This run uses the IHP SG13G2 PDK with a modified .lib file. The gates' delay, capacitance and power values were changed, so the results differ from those of the original IHP SG13G2. The other PDK files (.lef, .gds, wire RC) are unchanged.

===== config.mk =====
export PLATFORM = ihp-sg13g2
export DESIGN_NAME = reg_arbiter
export DESIGN_NICKNAME = d
export VERILOG_FILES = /design/src/rtl/reg_arbiter.sv
export SDC_FILE = /design/constraint.sdc
export NUM_CORES = 1
export LEC_CHECK = 0
export BUFFER_PORTS_ARGS = -buffer_cell sg13g2_buf_2
export CORE_MARGIN = 25
export CORE_UTILIZATION = 39
export CTS_CLUSTER_SIZE = 5
export DETAILED_ROUTE_END_ITERATION = 16
export LIB_FILES = /design/modified/sg13g2_stdcell_typ_1p20V_25C.lib
export PLACE_DENSITY = 0.69
export SYNTH_ARGS = -nofsm -noshare
export SYNTH_HDL_FRONTEND = slang
export SYNTH_SLANG_ARGS = --single-unit

===== constraint.sdc =====
create_clock -name clk -period 3.63 [get_ports clk]
set_input_delay 0.5445 -clock clk [delete_from_list [all_inputs] [get_ports clk]]
set_output_delay 0.5445 -clock clk [all_outputs]
set_load 0.1 [all_outputs]

===== src/rtl/reg_arbiter.sv =====
// rtl/reg_arbiter.sv - round-robin shared-register write arbiter with owner lock and idle timeout
module reg_arbiter #(
    parameter int DATA_WIDTH   = 8,
    parameter int PORTS        = 4,
    parameter int LOCK_TIMEOUT = 16
) (
    input  logic                          clk,
    input  logic                          rst,
    input  logic [PORTS-1:0]              wr_valid,
    input  logic [PORTS-1:0]              wr_lock,
    input  logic [PORTS*DATA_WIDTH-1:0]   wr_data,
    output logic [PORTS-1:0]              wr_ready,
    output logic [DATA_WIDTH-1:0]         dout,
    output logic                          dout_vld,
    output logic                          upd,
    output logic [2:0]                    last_src,
    output logic                          locked,
    output logic [2:0]                    lock_owner
);

    typedef enum logic {IDLE, LOCKED} state_t;

    state_t                  state, state_next;
    logic [2:0]              ptr;
    logic [7:0]              idle_cnt;
    logic [7:0]              valid_pad, lock_pad, grant_pad;
    logic                    accept, acc_lock, timeout;
    logic [2:0]              gidx;
    logic [3:0]              sum;
    logic [DATA_WIDTH-1:0]   acc_data;

    function automatic logic [2:0] next_idx(input logic [2:0] i);
        return (i == 3'(PORTS - 1)) ? 3'd0 : i + 3'd1;
    endfunction

    // Grant selection: walking downward from ptr+PORTS-1 to ptr leaves the
    // first valid requester at or after ptr as the final winner.
    always_comb begin
        valid_pad = '0;
        lock_pad  = '0;
        valid_pad[PORTS-1:0] = wr_valid;
        lock_pad[PORTS-1:0]  = wr_lock;
        accept = 1'b0;
        gidx   = '0;
        sum    = '0;
        if (state == LOCKED) begin
            accept = valid_pad[lock_owner];
            gidx   = lock_owner;
        end else begin
            for (int k = PORTS - 1; k >= 0; k--) begin
                sum = {1'b0, ptr} + 4'(k);
                if (sum >= 4'(PORTS))
                    sum = sum - 4'(PORTS);
                if (valid_pad[sum[2:0]]) begin
                    accept = 1'b1;
                    gidx   = sum[2:0];
                end
            end
        end
        if (rst)
            accept = 1'b0;
        grant_pad = '0;
        if (accept)
            grant_pad[gidx] = 1'b1;
        acc_lock = lock_pad[gidx];
        acc_data = '0;
        for (int i = 0; i < PORTS; i++)
            if (grant_pad[i])
                acc_data = wr_data[i*DATA_WIDTH +: DATA_WIDTH];
    end

    assign wr_ready = grant_pad[PORTS-1:0];
    assign locked   = (state == LOCKED);
    // An owner write in the timeout cycle takes priority over the timeout.
    assign timeout  = (state == LOCKED) && !accept && (idle_cnt == 8'(LOCK_TIMEOUT - 1));

    always_comb begin
        state_next = state;
        if (state == IDLE) begin
            if (accept && acc_lock)
                state_next = LOCKED;
        end else if (accept) begin
            if (!acc_lock)
                state_next = IDLE;
        end else if (timeout) begin
            state_next = IDLE;
        end
    end

    always_ff @(posedge clk) begin
        if (rst) begin
            state      <= IDLE;
            ptr        <= '0;
            idle_cnt   <= '0;
            dout       <= '0;
            dout_vld   <= 1'b0;
            upd        <= 1'b0;
            last_src   <= '0;
            lock_owner <= '0;
        end else begin
            state <= state_next;
            upd   <= accept;
            if (accept) begin
                dout     <= acc_data;
                dout_vld <= 1'b1;
                last_src <= gidx;
            end
            if (state == IDLE) begin
                idle_cnt <= '0;
                if (accept) begin
                    ptr <= next_idx(gidx);
                    if (acc_lock)
                        lock_owner <= gidx;
                end
            end else begin
                if (accept || timeout)
                    idle_cnt <= '0;
                else
                    idle_cnt <= idle_cnt + 8'd1;
                if (state_next == IDLE)
                    ptr <= next_idx(lock_owner);
            end
        end
    end

endmodule


===== ihp-sg13g2_excerpts/config.mk =====
# Excerpt of ihp-sg13g2/config.mk
# The design's config.mk overrides what is set with ?=.
export DONT_USE_CELLS += \
sg13g2_lgcp_1 \
sg13g2_sighold \
sg13g2_slgcp_1 \
sg13g2_dfrbp_2
export IO_PLACER_V ?= Metal2
export IO_PLACER_H ?= Metal3
export CORE_MARGIN ?= 17.5
export PLACE_DENSITY ?= 0.65
export MIN_ROUTING_LAYER    ?= Metal2
export MAX_ROUTING_LAYER    ?= Metal5

===== ihp-sg13g2_excerpts/tech.lef =====
# Excerpt of ihp-sg13g2/lef/sg13g2_tech.lef
LAYER Metal1
  TYPE ROUTING ;
  DIRECTION HORIZONTAL ;
  PITCH 0.42 ;
  WIDTH 0.16 ;
END Metal1
LAYER Metal2
  TYPE ROUTING ;
  DIRECTION VERTICAL ;
  PITCH 0.48 ;
  WIDTH 0.20 ;
END Metal2
LAYER Metal3
  TYPE ROUTING ;
  DIRECTION HORIZONTAL ;
  PITCH 0.42 ;
  WIDTH 0.20 ;
END Metal3
LAYER Metal4
  TYPE ROUTING ;
  DIRECTION VERTICAL ;
  PITCH 0.48 ;
  WIDTH 0.20 ;
END Metal4
LAYER Metal5
  TYPE ROUTING ;
  DIRECTION HORIZONTAL ;
  PITCH 0.42 ;
  WIDTH 0.20 ;
END Metal5
# Excerpt of ihp-sg13g2/lef/sg13g2_stdcell.lef
SITE CoreSite
  CLASS CORE ;
  SIZE 0.48 BY 3.78 ;
END CoreSite

===== ihp-sg13g2_excerpts/setRC.tcl =====
# Excerpt of ihp-sg13g2/setRC.tcl
# kohm/um and pF/um, for estimates until the routed wires are extracted.
set_layer_rc -layer Metal2 -resistance 2.53519E-03 -capacitance 1.69121E-04
set_layer_rc -layer Metal3 -resistance 1.54329E-03 -capacitance 1.82832E-04
set_layer_rc -layer Metal4 -resistance 6.31424E-04 -capacitance 1.66454E-04
set_layer_rc -layer Metal5 -resistance 6.84051E-04 -capacitance 8.57431E-05
set_wire_rc -signal -resistance 2.07259E-03 -capacitance 1.73072E-04
set_wire_rc -clock -resistance 2.48603E-03 -capacitance 1.44812E-04

===== ihp-sg13g2_excerpts/modified/cells.lib =====
/* modified .lib (not the original values) */
/* Excerpt of the modified library that the flow read. Cells: for some kinds of gate, the type with
   the most total area after synthesis of the first run. It also covers part of the worst setup path
   after synthesis of the first run. Delay tables are given for some arcs of that path, cut to the
   rows and columns near its slews and loads. Where several tables fit an arc's edges, the slowest
   sets its delay; tables that set no delay on this path are left out. Further tables are examples,
   with their first few index points only. Everything else is left out. */
/* /design/modified/sg13g2_stdcell_typ_1p20V_25C.lib (modified) */
library (sg13g2_stdcell_typ_1p20V_25C) {
  delay_model : table_lookup;
  capacitive_load_unit (1,pf);
  leakage_power_unit : "1pW";
  time_unit : "1ns";
  voltage_unit : "1V";
  nom_voltage : 1.2;
  power_lut_template (POWER_7x7ds1) {
    variable_1 : input_transition_time;
    variable_2 : total_output_net_capacitance;
  }
  lu_table_template (TIMING_DELAY_7x7ds1) {
    variable_1 : input_net_transition;
    variable_2 : total_output_net_capacitance;
  }
  power_lut_template (passive_POWER_7x1ds1) {
    variable_1 : input_transition_time;
  }
  cell (sg13g2_a21o_1) {
    area : 12.7008;
    pin (X) {
      direction : "output";
      function : "((A1*A2)+B1)";
      timing () {
        related_pin : "B1";
        timing_sense : positive_unate;
        timing_type : combinational;
        when : "(A1 * !A2)";
        cell_fall (TIMING_DELAY_7x7ds1) {
          index_1 ("0.0186, 0.0966");
          index_2 ("0.001, 0.0234");
          values ( \
            "0.10907, 0.187251", \
            "0.148286, 0.226917" \
          );
        }
      }
    }
    pin (A1) {
      direction : "input";
      capacitance : 0.00350568;
    }
    pin (A2) {
      direction : "input";
      capacitance : 0.00362147;
    }
    pin (B1) {
      direction : "input";
      capacitance : 0.0033948;
    }
  }
  cell (sg13g2_a21oi_1) {
    area : 9.072;
    pin (Y) {
      direction : "output";
      function : "!((A1*A2)+B1)";
      timing () {
        related_pin : "A1";
        timing_sense : negative_unate;
        timing_type : combinational;
        cell_fall (TIMING_DELAY_7x7ds1) {
          index_1 ("0.0966, 0.174, 0.3294");
          index_2 ("0.001, 0.0234");
          values ( \
            "0.0830454, 0.213307", \
            "0.105108, 0.258016", \
            "0.135671, 0.32882" \
          );
        }
      }
    }
    pin (A1) {
      direction : "input";
      capacitance : 0.00388796;
    }
    pin (A2) {
      direction : "input";
      capacitance : 0.00393384;
    }
    pin (B1) {
      direction : "input";
      capacitance : 0.00371299;
    }
  }
  cell (sg13g2_a221oi_1) {
    area : 14.5152;
    cell_leakage_power : 124.706;
    pin (Y) {
      direction : "output";
      function : "!((A1*A2)+(B1*B2)+C1)";
    }
    pin (A1) {
      direction : "input";
      capacitance : 0.00382685;
    }
    pin (A2) {
      direction : "input";
      capacitance : 0.00387319;
    }
    pin (B1) {
      direction : "input";
      capacitance : 0.00377264;
    }
    pin (B2) {
      direction : "input";
      capacitance : 0.00389656;
    }
    pin (C1) {
      direction : "input";
      capacitance : 0.00368411;
    }
  }
  cell (sg13g2_and4_1) {
    area : 14.5152;
    cell_leakage_power : 91.1454;
    pin (X) {
      direction : "output";
      function : "(A*B*C*D)";
      timing () {
        related_pin : "A";
        timing_sense : positive_unate;
        timing_type : combinational;
        cell_rise (TIMING_DELAY_7x7ds1) {
          index_1 ("0.0186, 0.0966");
          index_2 ("0.001, 0.0234");
          values ( \
            "0.122886, 0.212382", \
            "0.155369, 0.245606" \
          );
        }
      }
    }
    pin (A) {
      direction : "input";
      capacitance : 0.00282003;
    }
    pin (B) {
      direction : "input";
      capacitance : 0.00296999;
    }
    pin (C) {
      direction : "input";
      capacitance : 0.00296452;
    }
    pin (D) {
      direction : "input";
      capacitance : 0.00297399;
    }
  }
  cell (sg13g2_buf_1) {
    area : 7.2576;
    cell_leakage_power : 81.6346;
    pin (X) {
      direction : "output";
      function : "A";
      timing () {
        related_pin : "A";
        timing_sense : positive_unate;
        timing_type : combinational;
        cell_fall (TIMING_DELAY_7x7ds1) {
          index_1 ("0.0186, 0.0966, 0.174");
          index_2 ("0.001, 0.0234, 0.039");
          values ( \
            "0.0463745, 0.0949441, 0.125641", \
            "0.0752235, 0.12508, 0.155835", \
            "0.0927705, 0.143848, 0.174699" \
          );
        }
      }
    }
    pin (A) {
      direction : "input";
      capacitance : 0.00228602;
    }
  }
  cell (sg13g2_dfrbpq_1) {
    area : 48.9888;
    cell_leakage_power : 444.149;
    pin (Q) {
      direction : "output";
      function : "IQ";
      timing () {
        related_pin : "CLK";
        timing_sense : non_unate;
        timing_type : rising_edge;
        cell_rise (TIMING_DELAY_7x7ds1) {
          index_1 ("0.0186, 0.0966, 0.174");
          index_2 ("0.001, 0.0234, 0.039");
          values ( \
            "0.110982, 0.157305, 0.188059", \
            "0.137657, 0.184388, 0.215225", \
            "0.155882, 0.202527, 0.233356" \
          );
        }
      }
    }
    pin (CLK) {
      direction : "input";
      capacitance : 0.00340671;
      internal_power () {
        rise_power (passive_POWER_7x1ds1) {
          index_1 ("0.0186, 0.0966");
          values ( \
            "0.0175644, 0.0169502" \
          );
        }
      }
    }
    pin (D) {
      direction : "input";
      capacitance : 0.00174613;
    }
    pin (RESET_B) {
      direction : "input";
      capacitance : 0.00625659;
    }
    ff (IQ,IQN) {
      clear : "RESET_B'";
      clocked_on : "CLK";
      next_state : "D";
    }
  }
  cell (sg13g2_inv_1) {
    area : 5.4432;
    cell_leakage_power : 61.7431;
    pin (Y) {
      direction : "output";
      function : "!(A)";
      timing () {
        related_pin : "A";
        timing_sense : negative_unate;
        timing_type : combinational;
        cell_rise (TIMING_DELAY_7x7ds1) {
          index_1 ("0.0186, 0.0966, 0.174");
          index_2 ("0.001, 0.0234");
          values ( \
            "0.0234438, 0.0967825", \
            "0.0454101, 0.145212", \
            "0.0563836, 0.183574" \
          );
        }
      }
    }
    pin (A) {
      direction : "input";
      capacitance : 0.00266673;
    }
  }
  cell (sg13g2_mux4_1) {
    area : 38.1024;
    cell_leakage_power : 441.726;
    pin (X) {
      direction : "output";
      function : "(A0*(!S0*!S1))+(A1*(S0*!S1))+(A2*(!S0*S1))+(A3*(S0*S1))";
      timing () {
        related_pin : "A0";
        timing_sense : positive_unate;
        timing_type : combinational;
        cell_rise (TIMING_DELAY_7x7ds1) {
          index_1 ("0.0186, 0.0966, 0.174");
          index_2 ("0.001, 0.0234, 0.039");
          values ( \
            "0.0921203, 0.145507, 0.175635", \
            "0.114199, 0.167676, 0.197815", \
            "0.132662, 0.186775, 0.216928" \
          );
        }
      }
      internal_power () {
        related_pin : "S1";
        rise_power (POWER_7x7ds1) {
          index_1 ("0.0186, 0.0966, 0.174");
          index_2 ("0.001, 0.0234, 0.039");
          values ( \
            "0.0112291, 0.0116809, 0.0117499", \
            "0.0116721, 0.0122193, 0.0122553", \
            "0.0120827, 0.0124966, 0.0126054" \
          );
        }
      }
    }
    pin (A0) {
      direction : "input";
      capacitance : 0.00269893;
    }
    pin (A1) {
      direction : "input";
      capacitance : 0.00267695;
    }
    pin (A2) {
      direction : "input";
      capacitance : 0.00269762;
    }
    pin (A3) {
      direction : "input";
      capacitance : 0.00275753;
    }
    pin (S0) {
      direction : "input";
      capacitance : 0.00800132;
    }
    pin (S1) {
      direction : "input";
      capacitance : 0.00486751;
    }
  }
  cell (sg13g2_nand2_1) {
    area : 7.2576;
    cell_leakage_power : 68.2463;
    pin (Y) {
      direction : "output";
      function : "!(A*B)";
    }
    pin (A) {
      direction : "input";
      capacitance : 0.00317452;
    }
    pin (B) {
      direction : "input";
      capacitance : 0.00327593;
    }
  }
  cell (sg13g2_nand2b_1) {
    area : 9.072;
    pin (Y) {
      direction : "output";
      function : "!(!A_N*B)";
      timing () {
        related_pin : "A_N";
        timing_sense : positive_unate;
        timing_type : combinational;
        cell_fall (TIMING_DELAY_7x7ds1) {
          index_1 ("0.0186, 0.0966, 0.174");
          index_2 ("0.001, 0.0234");
          values ( \
            "0.0689153, 0.174555", \
            "0.104344, 0.210636", \
            "0.126324, 0.232943" \
          );
        }
      }
    }
    pin (A_N) {
      direction : "input";
      capacitance : 0.0024664;
    }
    pin (B) {
      direction : "input";
      capacitance : 0.00332791;
    }
  }
  cell (sg13g2_nor2_1) {
    area : 7.2576;
    cell_leakage_power : 46.4372;
    pin (Y) {
      direction : "output";
      function : "!(A+B)";
    }
    pin (A) {
      direction : "input";
      capacitance : 0.00288865;
    }
    pin (B) {
      direction : "input";
      capacitance : 0.00277311;
    }
  }
  cell (sg13g2_nor2b_1) {
    area : 9.072;
    pin (Y) {
      direction : "output";
      function : "!(A+!B_N)";
      timing () {
        related_pin : "B_N";
        timing_sense : positive_unate;
        timing_type : combinational;
        cell_fall (TIMING_DELAY_7x7ds1) {
          index_1 ("0.0186, 0.0966");
          index_2 ("0.001, 0.0234, 0.039");
          values ( \
            "0.0748394, 0.143407, 0.187852", \
            "0.117251, 0.187319, 0.231863" \
          );
        }
      }
    }
    pin (A) {
      direction : "input";
      capacitance : 0.00277731;
    }
    pin (B_N) {
      direction : "input";
      capacitance : 0.00215263;
    }
  }
  cell (sg13g2_nor3_1) {
    area : 9.072;
    pin (Y) {
      direction : "output";
      function : "!(A+B+C)";
      timing () {
        related_pin : "A";
        timing_sense : negative_unate;
        timing_type : combinational;
        cell_rise (TIMING_DELAY_7x7ds1) {
          index_1 ("0.0966, 0.174");
          index_2 ("0.039, 0.0648, 0.108, 0.18");
          values ( \
            "0.558739, 0.845984, 1.32594, 2.12508", \
            "0.586569, 0.873912, 1.35399, 2.15341" \
          );
        }
      }
    }
    pin (A) {
      direction : "input";
      capacitance : 0.00286043;
    }
    pin (B) {
      direction : "input";
      capacitance : 0.00287115;
    }
    pin (C) {
      direction : "input";
      capacitance : 0.00275382;
    }
  }
  cell (sg13g2_o21ai_1) {
    area : 9.072;
    cell_leakage_power : 110.177;
    pin (Y) {
      direction : "output";
      function : "!((A1+A2)*B1)";
      timing () {
        related_pin : "A2";
        timing_sense : negative_unate;
        timing_type : combinational;
        cell_rise (TIMING_DELAY_7x7ds1) {
          index_1 ("0.0186, 0.0966");
          index_2 ("0.001, 0.0234, 0.039");
          values ( \
            "0.0514657, 0.1904, 0.284888", \
            "0.0773497, 0.221753, 0.31655" \
          );
        }
      }
      internal_power () {
        related_pin : "B1";
        rise_power (POWER_7x7ds1) {
          index_1 ("0.0186, 0.0966, 0.174");
          index_2 ("0.001, 0.0234, 0.039");
          values ( \
            "0.00170888, 0.00222709, 0.0022194", \
            "0.00155412, 0.00198893, 0.00202825", \
            "0.00170374, 0.00184296, 0.00198055" \
          );
        }
      }
    }
    pin (A1) {
      direction : "input";
      capacitance : 0.00279839;
    }
    pin (A2) {
      direction : "input";
      capacitance : 0.0027727;
    }
    pin (B1) {
      direction : "input";
      capacitance : 0.00266399;
    }
  }
  cell (sg13g2_or4_1) {
    area : 14.5152;
    cell_leakage_power : 76.9476;
    pin (X) {
      direction : "output";
      function : "(A+B+C+D)";
      timing () {
        related_pin : "A";
        timing_sense : positive_unate;
        timing_type : combinational;
        cell_rise (TIMING_DELAY_7x7ds1) {
          index_1 ("0.0186, 0.0966, 0.174");
          index_2 ("0.001, 0.0234, 0.039");
          values ( \
            "0.0803845, 0.163257, 0.215837", \
            "0.13165, 0.21434, 0.266938", \
            "0.167075, 0.251235, 0.303642" \
          );
        }
      }
    }
    pin (A) {
      direction : "input";
      capacitance : 0.00331245;
    }
    pin (B) {
      direction : "input";
      capacitance : 0.00319635;
    }
    pin (C) {
      direction : "input";
      capacitance : 0.00315442;
    }
    pin (D) {
      direction : "input";
      capacitance : 0.00304933;
    }
  }
  cell (sg13g2_tiehi) {
    area : 7.2576;
    cell_leakage_power : 27.2911;
    pin (L_HI) {
      direction : "output";
      function : "1";
    }
  }
  cell (sg13g2_xor2_1) {
    area : 14.5152;
    cell_leakage_power : 86.864;
    pin (X) {
      direction : "output";
      function : "(A^B)";
      timing () {
        related_pin : "A";
        timing_sense : non_unate;
        timing_type : combinational;
        cell_rise (TIMING_DELAY_7x7ds1) {
          index_1 ("0.0186, 0.0966");
          index_2 ("0.001, 0.0234");
          values ( \
            "0.0446319, 0.144907", \
            "0.0663781, 0.170063" \
          );
        }
      }
    }
    pin (A) {
      direction : "input";
      capacitance : 0.00603253;
    }
    pin (B) {
      direction : "input";
      capacitance : 0.00539239;
    }
  }
}

The following results are with the modified .lib, not the original.
* Cells and area after synthesis of the first run, for the excerpt's cell types
** Cells by type
- dfrbpq_1 :: count 28, area of all instances 1371.7 µm²
- mux4_1 :: count 5, area of all instances 190.5 µm²
- o21ai_1 :: count 19, area of all instances 172.4 µm²
- nor2_1 :: count 19, area of all instances 137.9 µm²
- a221oi_1 :: count 9, area of all instances 130.6 µm²
- nand2_1 :: count 14, area of all instances 101.6 µm²
- nor2b_1 :: count 11, area of all instances 99.8 µm²
- a21oi_1 :: count 10, area of all instances 90.7 µm²
- nand2b_1 :: count 9, area of all instances 81.6 µm²
- inv_1 :: count 14, area of all instances 76.2 µm²
- and4_1 :: count 4, area of all instances 58.1 µm²
- xor2_1 :: count 4, area of all instances 58.1 µm²
- a21o_1 :: count 4, area of all instances 50.8 µm²
- buf_1 :: count 7, area of all instances 50.8 µm²
- nor3_1 :: count 5, area of all instances 45.4 µm²
- or4_1 :: count 2, area of all instances 29.0 µm²
- tiehi :: count 1, area of all instances 7.3 µm²
- types not in the excerpt (22) :: count 55, area of all instances 698.3 µm²
- total :: count 220, area of all instances 3450.7 µm²

* Cell delays on the worst setup path before layout of the first run
No wires, ideal clock.
** Start of the path
- Path kind :: input port to output port
- Input arrival :: 0.5445 ns
** Arc by arc
- nor2b_1 :: arc B_N -> Y, edges fall -> fall, input slew 0.0000 ns, fanout 2, load 0.0072 pF, cell delay 0.0837 ns
- a21o_1 :: arc B1 -> X, edges fall -> fall, input slew 0.0488 ns, fanout 1, load 0.0026 pF, cell delay 0.1299 ns
- o21ai_1 :: arc A2 -> Y, edges fall -> rise, input slew 0.0324 ns, fanout 2, load 0.0077 pF, cell delay 0.0979 ns
- a21oi_1 :: arc A1 -> Y, edges rise -> fall, input slew 0.0995 ns, fanout 1, load 0.0024 pF, cell delay 0.0922 ns
- nand2b_1 :: arc A_N -> Y, edges fall -> fall, input slew 0.0597 ns, fanout 1, load 0.0023 pF, cell delay 0.0935 ns
- buf_1 :: arc A -> X, edges fall -> fall, input slew 0.0388 ns, fanout 8, load 0.0340 pF, cell delay 0.1235 ns
- buf_1 :: arc A -> X, edges fall -> fall, input slew 0.0980 ns, fanout 10, load 0.0376 pF, cell delay 0.1533 ns
- nor3_1 :: arc A -> Y, edges fall -> rise, input slew 0.1077 ns, fanout 2, load 0.1034 pF, cell delay 1.2789 ns
** End of the path
- Arrival time :: 2.5976 ns
- Required time :: 3.0855 ns
- Setup slack :: 0.4879 ns

The following results are with the modified .lib, not the original.
==> results of run 1 <==
==> worst register-to-register path, stage by stage, from the launching register on <==
cell and delay [ns]:
dfrbpq_1 0.17, buf_1 0.14, nor2b_2 0.17, a22oi_1 0.13, a221oi_1 0.24, a21oi_2 0.27, nand2_2 0.16, inv_4 0.05
and2_1 0.08, a221oi_1 0.36, nand4_1 0.21, a21oi_1 0.12
==> per-stage QoR <==
step,hold WS (ns),instances,power (W),area [sq um],setup slack (ns)
floorplan,0.2118,247,0.001685,3647,0.4879
global placement,0.2112,311,0.001869,4169,0.9021
detailed placement,0.2138,311,0.001870,4169,0.8552
CTS,0.2239,316,0.002029,4242,0.8471
global route,0.2366,316,0.002106,4242,0.6676
finish,0.2209,316,0.002025,4242,0.8538
==> flip-flops by register name (all words and copies together), names as in the netlist <==
register    flops
dout_vld        1
dout            8
ptr             3
upd             1
lock_owner      3
last_src        3
idle_cnt        8
locked          1
==> worst paths after layout <==
check        cells after the start     endpoint        start
max                              9  wr_ready[1]  wr_valid[2]
min                              1  last_src[2]  last_src[2]
max reg2reg                     11       ptr[2]       ptr[0]
min reg2reg                      1  last_src[2]  last_src[2]
==> layout make-up <==
cell class	count	area (sq um)
Tie cell	28	203.2
Clock buffer	5	72.58
Sequential cell	28	1372
Multi-Input combinational cell	164	1843
Inverter	16	94.35
Fill cell	516	4249
Timing Repair Buffer	75	656.8
==> synthesized netlist by cell type (8+ instances only) <==
master and count:
o21ai_1 19, nand2b_1 9, nor2b_1 11, dfrbpq_1 28, a21oi_1 10, a221oi_1 9, nor2_1 19, nand2_1 14
inv_1 14, nand3_1 8
==> cells in the final DEF, fill, tap and decap left out, types with 2 or more instances in the layout <==
cell      netlist  final
buf_2           1     62
dfrbpq_1       28     28
tiehi           1     28
o21ai_1        19     19
nor2_1         19     19
inv_1          14     14
nand2_1        14     14
buf_1           7     13
nor2b_1        11     11
a21oi_1        10     10
nand2b_1        9      9
a221oi_1        9      9
nand3_1         8      8
a22oi_1         7      7
mux2_1          7      7
and2_1          6      6
mux4_1          5      5
nor3_1          5      5
buf_4           1      5
a21o_1          4      4
nor4_1          4      4
xor2_1          4      4
and4_1          4      4
xnor2_1         3      3
mux2_2          2      2
nor2_2          2      2
and3_1          2      2
or4_1           2      2
nand4_1         2      2
==> cell families after synthesis <==
family	share of synthesized area (%)
muxes	10.36
other	0.2103
DFF	39.75
xor gates and xnor gates	2.944
and+or+nand+nor	24.61
AOI/OAI and AO/OA	15.50
buffers and inverters	6.625
==> routing by layer <==
layer	global-route usage, %	part of all wire (%)	up-vias
Metal1	-	-	974
Metal2	15.60	62	810
Metal3	6.982	36	35
Metal4	0	1.5	0
Metal5	0	0	-
==> power groups by stage <==
stage	clock (W)	sequential, W	combinational (W)
6_report	0.000161	0.000862	0.00100
4_1_cts	0.000166	0.000862	0.00100
3_5_place_dp	0	0.000872	0.000999
3_3_place_gp	0	0.000871	0.000997
5_1_grt	0.000175	0.000869	0.00106
2_1_floorplan	0	0.00108	0.000607
==> impl_results.md, run 1 <==
* Mean Syn Cell Area at 15.69 sq um
* Critical Path RT at 3.09 ns
* R2r setup slk at approximately 1.4 ns
* Tightest Hold Check Type: reg2reg
* Max Fclk at 360.2 MHz
* Flops & latches, synth at 28
* Startpoint Class: input pin
* HPWL after detailed placement at 6.750 mm
* Final period utilization at 76.48%
* Worst slew margin relative to its limit at between 80% and 90%
* Crit-path cells: buf_2 > nor2_2 > a22oi_1 > o21ai_1 > a221oi_1 > nor2b_1 > buf_1 > and3_1 > buf_2
* Initial antenna violation count at 0
* Synth top area cells: dfrbpq_1 (40%), mux4_1 (5.5%), o21ai_1 (5.0%)
* Post-CTS Setup Repair Bufs at 0
* Unrepaired setup endpoints after global routing: no
* Routability cong. at 0.4948
* Leakage at 148.7 nW
* Crit path max-delay family: compound AO/OA/AOI/OAI gates
* CTS tree: done
* Ratio of cells with drive above 1 in the final layout at ~24%
* Total of max-cap violations at 0
* Die area at 0.02075 sq mm
* Die Span Y at 144.1 um
* Part of the Yosys area used for sequential elements at 39.75%
* Initial drt markers at roughly 200
* Num CTS Buffers at 5
* Initial Util at 40.64%
* Top FF cell, synth: dfrbpq_1
* Count of pins over their slew limit at 0
* Logic gate share of total power at 49.5%
* Buf/Inv on CP at 3
* Worst Max-Slew Pin Slew at between 0.4 and 0.5 ns
* Switching power at 0.0006753 W
* Port Buffers at 62
* CP Class: in2out
* Ports at 63
* CTS root buf: buf_4
* Cell row count at 24
* Final critical-path required period at 2.776 ns
* Max-fanout violation count at 0
* Vias per cell at 5.756
* Post-Route Utilization at 49.96%
* Top cell type's share of synthesized area at 39.75%
* Final setup violation count at 0
* Cells after synthesis at 220
* Well Taps at 0
* Worst Skew at 0.003728 ns
* Layout area overhead at 22.92%
* Clock power frac at 8.0%
* Largest net degree at the start of global routing at 9
* DR WL Metal3 at 2.912 mm
* Internal Power at 0.001350 W
* Setup TNS at 0 ns
* Critical path fanouts, max at 7
* Post-CTS sizing at 0
* Arrival time worst endpoint at 2.23 ns
* Synth cell types at 39
* Number of global-route vias before repair at 1,879
* Post-cts hold buffer count at 0
* Crit-path slowest cell: nor2b_1
* Diodes inserted at 0
* Most frequent CP cell: buf_2
* Sw frac at around a third
* Hold Violations, Final at 0
* WL/cell at 25.59 um
* Part of the power in registers at 42.6%
* Drt first pass iters at 4
* Total wire length at 8.086 mm
* WL Metal4 at between 100 and 150 um
* DR DRC count at 0
* Final #Nets at 360
* Total Routing Usage GR at 5.386%
* Crit path largest cell delay at 0.32 ns
* Clock sink count at 28
* Core region area at 0.008491 sq mm
* CP Capture Type: primary output
* WL Metal2 at 5.050 mm
* Vias at 1,819
* Pwr Density at 477.4 mW/mm^2
* Outcome: finished, final reports clean
* Post-DRT Antenna Nets at 0
* Yosys warning total at 1
* Wire length of the first global-routing pass at 12.89 mm
* Max Buffers Root-to-Sink at 2
* Max IR drop VDD at 4.185 mV
* H-Tree Depth at 2
* Later-pin clock latency in the skew report at 0.17 ns
* Cell Area, Synth at roughly 0.0035 sq mm
* Clock slew at reported path FFs at 0.05 ns
* Total gr overflow at 0
* Yosys top cell by area: dfrbpq_1
* Die W at 144.1 um
(Power assumes the default switching activity.)
==> run 2, diff against run 1 <==
--- a/config.mk
+++ b/config.mk
@@ -5,13 +5,14 @@
 export SDC_FILE = /design/constraint.sdc
 export NUM_CORES = 1
 export LEC_CHECK = 0
+export ABC_AREA = 1
 export BUFFER_PORTS_ARGS = -buffer_cell sg13g2_buf_2
 export CORE_MARGIN = 25
 export CORE_UTILIZATION = 39
 export CTS_CLUSTER_SIZE = 5
 export DETAILED_ROUTE_END_ITERATION = 16
 export LIB_FILES = /design/modified/sg13g2_stdcell_typ_1p20V_25C.lib
-export PLACE_DENSITY = 0.69
+export PLACE_DENSITY = 0.71
 export SYNTH_ARGS = -nofsm -noshare
 export SYNTH_HDL_FRONTEND = slang
 export SYNTH_SLANG_ARGS = --single-unit
==> constraint.sdc (replaced) <==
create_clock -name clk -period 2.25 [get_ports clk]
set_input_delay 0.3375 -clock clk [delete_from_list [all_inputs] [get_ports clk]]
set_output_delay 0.3375 -clock clk [all_outputs]
set_load 0.1 [all_outputs]
The following results are with the modified .lib, not the original.
==> impl_results.md, run 2 <==
* DR DRC count at 0
* Pwr Density at 781.0 mW/mm^2
* Number of global-route vias before repair at 1,890
* FF-to-FF Start: ptr[0]
* Clock slew at reported path FFs at 0.05 ns
* Post-Route Utilization at 50.98%
* Initial Util at 40.07%
* Setup TNS at 0 ns
* Yosys warning total at 1
* Leakage at 144.8 nW
* Most frequent cells in the layout: buf_2 (59), inv_1 (57), nand2_1 (53)
* PnR worst setup slack at 0.1532 ns
* Final #Nets at 415
* Critical path origin: ptr[0]
* Port Buffers at 62
* Most common cell after layout, fill and taps aside: buf_2
* Pre-CTS setup slack at roughly 0.16 ns
* Post-DRT Antenna Nets at 0
* Critical path fanouts, max at 8
* R2r setup slk at between 0.3 and 0.4 ns
* Diodes inserted at 0
* Logic gate share of total power at 49.5%
* Internal Power at about 0.0021 W
* Cell Area, Synth at 0.003333 sq mm
* Core region area at about 0.0083 sq mm
* Ports at 63
* CTS root buf: buf_4
* Final period utilization at 93.19%
* Unrepaired setup endpoints after global routing: yes
* HPWL after detailed placement at 6.509 mm
* Commonest cells in the netlist: inv_1 (58), nand2_1 (54), o21ai_1 (37)
* Later-pin clock latency in the skew report at 0.17 ns
* Top cell type's share of synthesized area at 41.15%
* Startpoint Class: flip-flop
* Outcome: finished, final reports clean
* Max-fanout violation count at 0
* WL/cell at 20.55 um
* Sw frac at between 30% and 40%
* Final setup violation count at 0
* Flops & latches, synth at 28
* Top FF cell, synth: dfrbpq_1
* CP Capture Type: primary output
* Max Buffers Root-to-Sink at 2
* Critical Path RT at 1.91 ns
* Largest net degree at the start of global routing at 9
* Count of pins over their slew limit at 0
* Total of max-cap violations at 0
* Die W at 142.4 um
* Num CTS Buffers at 5
* Worst slew margin relative to its limit at 86.74%
* Post-cts hold buffer count at 0
* Total Routing Usage GR at between 5 and 6%
* R2r endpoint: dout[7]
* Arrival time worst endpoint at 1.76 ns
* Switching power at 0.001205 W
* Part of the Yosys area used for sequential elements at 41.15%
* Initial antenna violation count at 0
* Ratio of cells with drive above 1 in the final layout at about 22%
* Cell row count at 24
* Initial drt markers at 122
* Worst Max-Slew Pin Slew at 0.3324 ns
* Clock power frac at 7.7%
* Die area at 0.02029 sq mm
* FF-to-FF path depth at 14
* Vias at 1,876
* Regs by FF count: dout: 8 flops, idle_cnt: 8 flops
* Max Fclk at between 400 and 500 MHz
* Hold Slack at approximately 0.22 ns
* Mean Syn Cell Area at roughly 12 sq um
* CTS tree: done
* Tightest Hold Check Type: reg2reg
* Total wire length at between 7 and 8 mm
* Max IR drop VDD at 7.101 mV
* Fillers at between 500 and 600
* Layout area overhead at 27.22%
* Worst Skew at between 0.003 and 0.004 ns
* CP Class: reg2out
* Hold Violations, Final at 0
* H-Tree Depth at 2
* Well Taps at 0
* Synth top area cells: dfrbpq_1 (41%), nand2_1 (12%), o21ai_1 (10%)
* Final critical-path required period at 2.097 ns
* Clock sink count at 28
* Routability cong. at around 0.47
* Drt first pass iters at 4
* Die Span Y at approximately 140 um
* Yosys top cell by area: dfrbpq_1
* Synth cell types at 24
* Total gr overflow at 0
* Vias per cell at slightly above 5
* Cells after synthesis at 268
* Wire length of the first global-routing pass at 11.51 mm
* Count leader, synth: inv_1
* Critical path destination: wr_ready[1]
* Part of the power in registers at a little over two fifths
## run 2: cell count changes after synthesis, moves of 6 or more
cell,before,now
a22oi_1,7,0
a21oi_1,10,3
o21ai_1,19,37
nand2b_1,9,3
and2_1,6,0
nand2_1,14,54
inv_1,14,58
a221oi_1,9,2
## run 2: how the worst min path moves through the flow
stage               cells past startpoint  slack (ns)         from           to
finish                                  1        0.22  idle_cnt[0]  idle_cnt[0]
global route                            1        0.24  idle_cnt[0]  idle_cnt[0]
CTS                                     1        0.22  idle_cnt[0]  idle_cnt[0]
detailed placement                      1        0.21  idle_cnt[0]  idle_cnt[0]
global placement                        1        0.20  idle_cnt[0]  idle_cnt[0]
floorplan                               1        0.19  idle_cnt[0]  idle_cnt[0]
## run 2: routing by layer
| metal | global-route usage [%] | vias to the layer above | share of wire (%) | wire, um |
|---|---|---|---|---|
| Metal1 | - | 1042 | - | - |
| Metal5 | 0 | - | 0 | 0 |
| Metal2 | 14.87 | 798 | 64 | 4843 |
| Metal4 | 0.02331 | 0 | 3.2 | 242 |
| Metal3 | 6.707 | 36 | 33 | 2537 |
## run 2: final cells by class
type	count	area, sq um	share of cell area [%]
multi-input cells	173	1544	36.41
tie cells	28	203.2	4.792
inverters	61	342.9	8.087
repair buffers	76	705.8	16.65
clock buffers	5	72.58	1.712
flip-flops and latches	28	1372	32.35
## run 2: critical path: stages (launching register included)
cell and delay (ns):
dfrbpq_1 0.18, buf_2 0.14, xor2_1 0.14, mux2_1 0.14, o21ai_1 0.11, nand2_1 0.08, o21ai_1 0.10, nand2_1 0.14
nand2_2 0.11, nand2b_1 0.12, nor2_2 0.19, buf_8 0.14
## run 2: timing repair
| item | CTS | global route |
|---|---|---|
| setup buffers | 0 | 4 |
| endpoints found under the setup margin | 0 | 3 |
| resized for setup | 0 | 7 |
## run 2: kinds of logic (layout without fill, tap and decap cells)
group,count (synthesis),after routing,share of synthesized area [%]
AO/OA/AOI/OAI,42,42,11.76
XOR/XNOR,3,3,1.306
buffers and inverters,66,142,12.41
flip-flops,28,28,41.15
multiplexers,5,5,2.722
other,1,28,0.2177
AND/OR/NAND/NOR,123,123,30.43
## run 2: power groups by stage
stage | Sequential, W | Combinational [W] | Clock, W
floorplan | 0.00174 | 0.000907 | 0
global placement | 0.00143 | 0.00154 | 0
detailed placement | 0.00143 | 0.00155 | 0
CTS | 0.00142 | 0.00156 | 0.000268
global route | 0.00142 | 0.00177 | 0.000287
finish | 0.00142 | 0.00164 | 0.000256
## run 2: through the flow
| step | cell area, sq um | total power [W] | instances |
|---|---|---|---|
| final | 4240 | 0.003311 | 371 |
| after global routing | 4240 | 0.003484 | 371 |
| after CTS | 4177 | 0.003241 | 367 |
| after detailed placement | 4104 | 0.002983 | 362 |
| after global placement | 4104 | 0.002971 | 362 |
| after floorplan | 3529 | 0.002643 | 295 |
==> run 3, diff against run 2 <==
--- a/config.mk
+++ b/config.mk
@@ -5,14 +5,14 @@
 export SDC_FILE = /design/constraint.sdc
 export NUM_CORES = 1
 export LEC_CHECK = 0
-export ABC_AREA = 1
+export ABC_AREA = 0
 export BUFFER_PORTS_ARGS = -buffer_cell sg13g2_buf_2
 export CORE_MARGIN = 25
 export CORE_UTILIZATION = 39
 export CTS_CLUSTER_SIZE = 5
 export DETAILED_ROUTE_END_ITERATION = 16
 export LIB_FILES = /design/modified/sg13g2_stdcell_typ_1p20V_25C.lib
-export PLACE_DENSITY = 0.71
+export PLACE_DENSITY_LB_ADDON = 0.05
 export SYNTH_ARGS = -nofsm -noshare
 export SYNTH_HDL_FRONTEND = slang
 export SYNTH_SLANG_ARGS = --single-unit
The following results are with the modified .lib, not the original.
==> impl_results.md, run 3 (same netlist as run 1, synthesis figures left out) <==
* Final critical-path required period at 2.067 ns
* Most frequent cells in the layout: buf_2 (62), dfrbpq_1 (28), tiehi (28)
* Vias per cell at 5.617
* Worst slew margin relative to its limit at between 80% and 90%
* Layout area overhead at 26.03%
* Worst Max-Slew Pin Slew at 0.3012 ns
* Port Buffers at 62
* Initial antenna violation count at 0
* Hold Slack at 0.2182 ns
* Vias at approximately 1,800
* Drt first pass iters at 3
* Total gr overflow at 0
* Die area at 0.02075 sq mm
* Total Routing Usage GR at 5.410%
* Most common cell after layout, fill and taps aside: buf_2
* Diodes inserted at 0
* Critical Path RT at 1.91 ns
* CTS root buf: buf_4
* Routability cong. at between 0.5 and 0.6
* Outcome: finished, final reports clean
* Critical path fanouts, max at 8
* Ratio of cells with drive above 1 in the final layout at roughly 25%
* R2r setup slk at around 0.33 ns
* Leakage at 145.3 nW
* Hold path startpoint: last_src[2]
* Count of pins over their slew limit at 0
* Setup TNS at 0 ns
* Arrival time worst endpoint at 1.73 ns
* Pwr Density at about 770 mW/mm^2
* Max Buffers Root-to-Sink at 2
* Logic gate share of total power at between 50% and 60%
* Largest net degree at the start of global routing at 9
* DR DRC count at 0
* Well Taps at 0
* Max-fanout violation count at 0
* Final period utilization at approximately 92%
* Max Fclk at about 480 MHz
* Num CTS Buffers at 5
* H-Tree Depth at 2
* Total of max-cap violations at 0
* Wire length of the first global-routing pass at 12.72 mm
* Switching power at between 0.001 and 0.0015 W
* Number of global-route vias before repair at 1,925
* Die Span Y at around 140 um
* FF-to-FF Start: ptr[1]
* HPWL after detailed placement at 6.791 mm
* Critical path origin: ptr[1]
* Post-Layout Cell Count at 326
* Later-pin clock latency in the skew report at 0.18 ns
* Placed insts at roughly 320
* Internal Power at 0.002247 W
* CP Class: reg2out
* Initial Util at 40.64%
* Die W at 144.1 um
* Hold Violations, Final at 0
* Ports at 63
* Part of the power in registers at between 40% and 50%
* Clock power frac at under 10%
* Total wire length at about 8.2 mm
* Final #Nets at 370
* Regs by FF count: dout: 8 flops, idle_cnt: 8 flops
* Worst Skew at 0.009475 ns
* WL/cell at approximately 25 um
* Initial drt markers at 153
* Tightest Hold Check Type: reg2reg
* Sw frac at 33.16%
* Fillers at 526
* Clock slew at reported path FFs at 0.04 ns
* Max IR drop VDD at just under 7 mV
* Post-DRT Antenna Nets at 0
* Final setup violation count at 0
* Unrepaired setup endpoints after global routing: no
* Startpoint Class: flip-flop
* Post-cts hold buffer count at 0
* Cell row count at 24
* CTS tree: done
* Core region area at approximately 0.0085 sq mm
* Clock sink count at 28
* CP Capture Type: primary output
==> run 3: cell count changes in the layout (fill, tap and decap cells not counted), sizes merged, moves of 6 or more <==
cell	delta
buf	+9
a221oi	+7
nor2b	+6
a22oi	+7
inv	-45
nor2	-6
nand2	-43
a21oi	+8
and2	+6
o21ai	-18
==> run 3: cell type report <==
cell class              instances  area [sq um]  area share (%)
tie cells                      28         203.2           4.673
repair buffers                 85         745.7           17.15
flip-flops and latches         28          1372           31.54
multi-input cells             164          1862           42.80
inverters                      16         94.35           2.169
clock buffers                   5         72.58           1.669
==> run 3: path summary, 6_finish.rpt <==
| path | endpoint | cells after the start |
|---|---|---|
| hold reg to reg | last_src[2] | 1 |
| setup / recovery | wr_ready[0] | 9 |
| hold / removal | last_src[2] | 1 |
| setup reg to reg | ptr[0] | 12 |
==> run 3: through the flow <==
stage | utilization [%] | instance area, sq um | total power, W | worst slack (ns)
floorplan | - | 3661 | 0.002727 | 0.08097
global placement | 49.96 | 4242 | 0.003082 | 0.2137
detailed placement | 49.96 | 4242 | 0.003083 | 0.1674
CTS | 50.81 | 4315 | 0.003346 | 0.07957
global route | 51.22 | 4349 | 0.003499 | 0.04725
finish | 51.22 | 4349 | 0.003362 | 0.1835
==> run 3: critical path: stages (launching register included) <==
cell	delay [ns]
dfrbpq_1	0.20
buf_1	0.12
nand2b_1	0.09
a22oi_1	0.11
or2_2	0.24
a221oi_1	0.20
buf_2	0.12
nand2b_1	0.13
and3_1	0.16
buf_2	0.19
==> run 3: what timing repair did <==
item                                   CTS  global route
resized for setup                        0             1
endpoints found under the hold margin    0             0
setup endpoints to repair                0             4
setup buffers                            0             4
==> run 3: metal layers <==
layer   vias to the layer above  track usage, %  wire [um]
Metal4                        0               0         84
Metal5                        -               0          0
Metal3                       24           8.275       3468
Metal1                      992               -          -
Metal2                      815           14.02       4635
==> run 3: power by group through the flow <==
stage                     Sequential, W  Combinational, W  Clock (W)
after global routing            0.00141           0.00179   0.000295
final                           0.00140           0.00170   0.000266
after CTS                       0.00140           0.00167   0.000274
after floorplan                 0.00174          0.000987          0
after detailed placement        0.00142           0.00166          0
after global placement          0.00142           0.00167          0
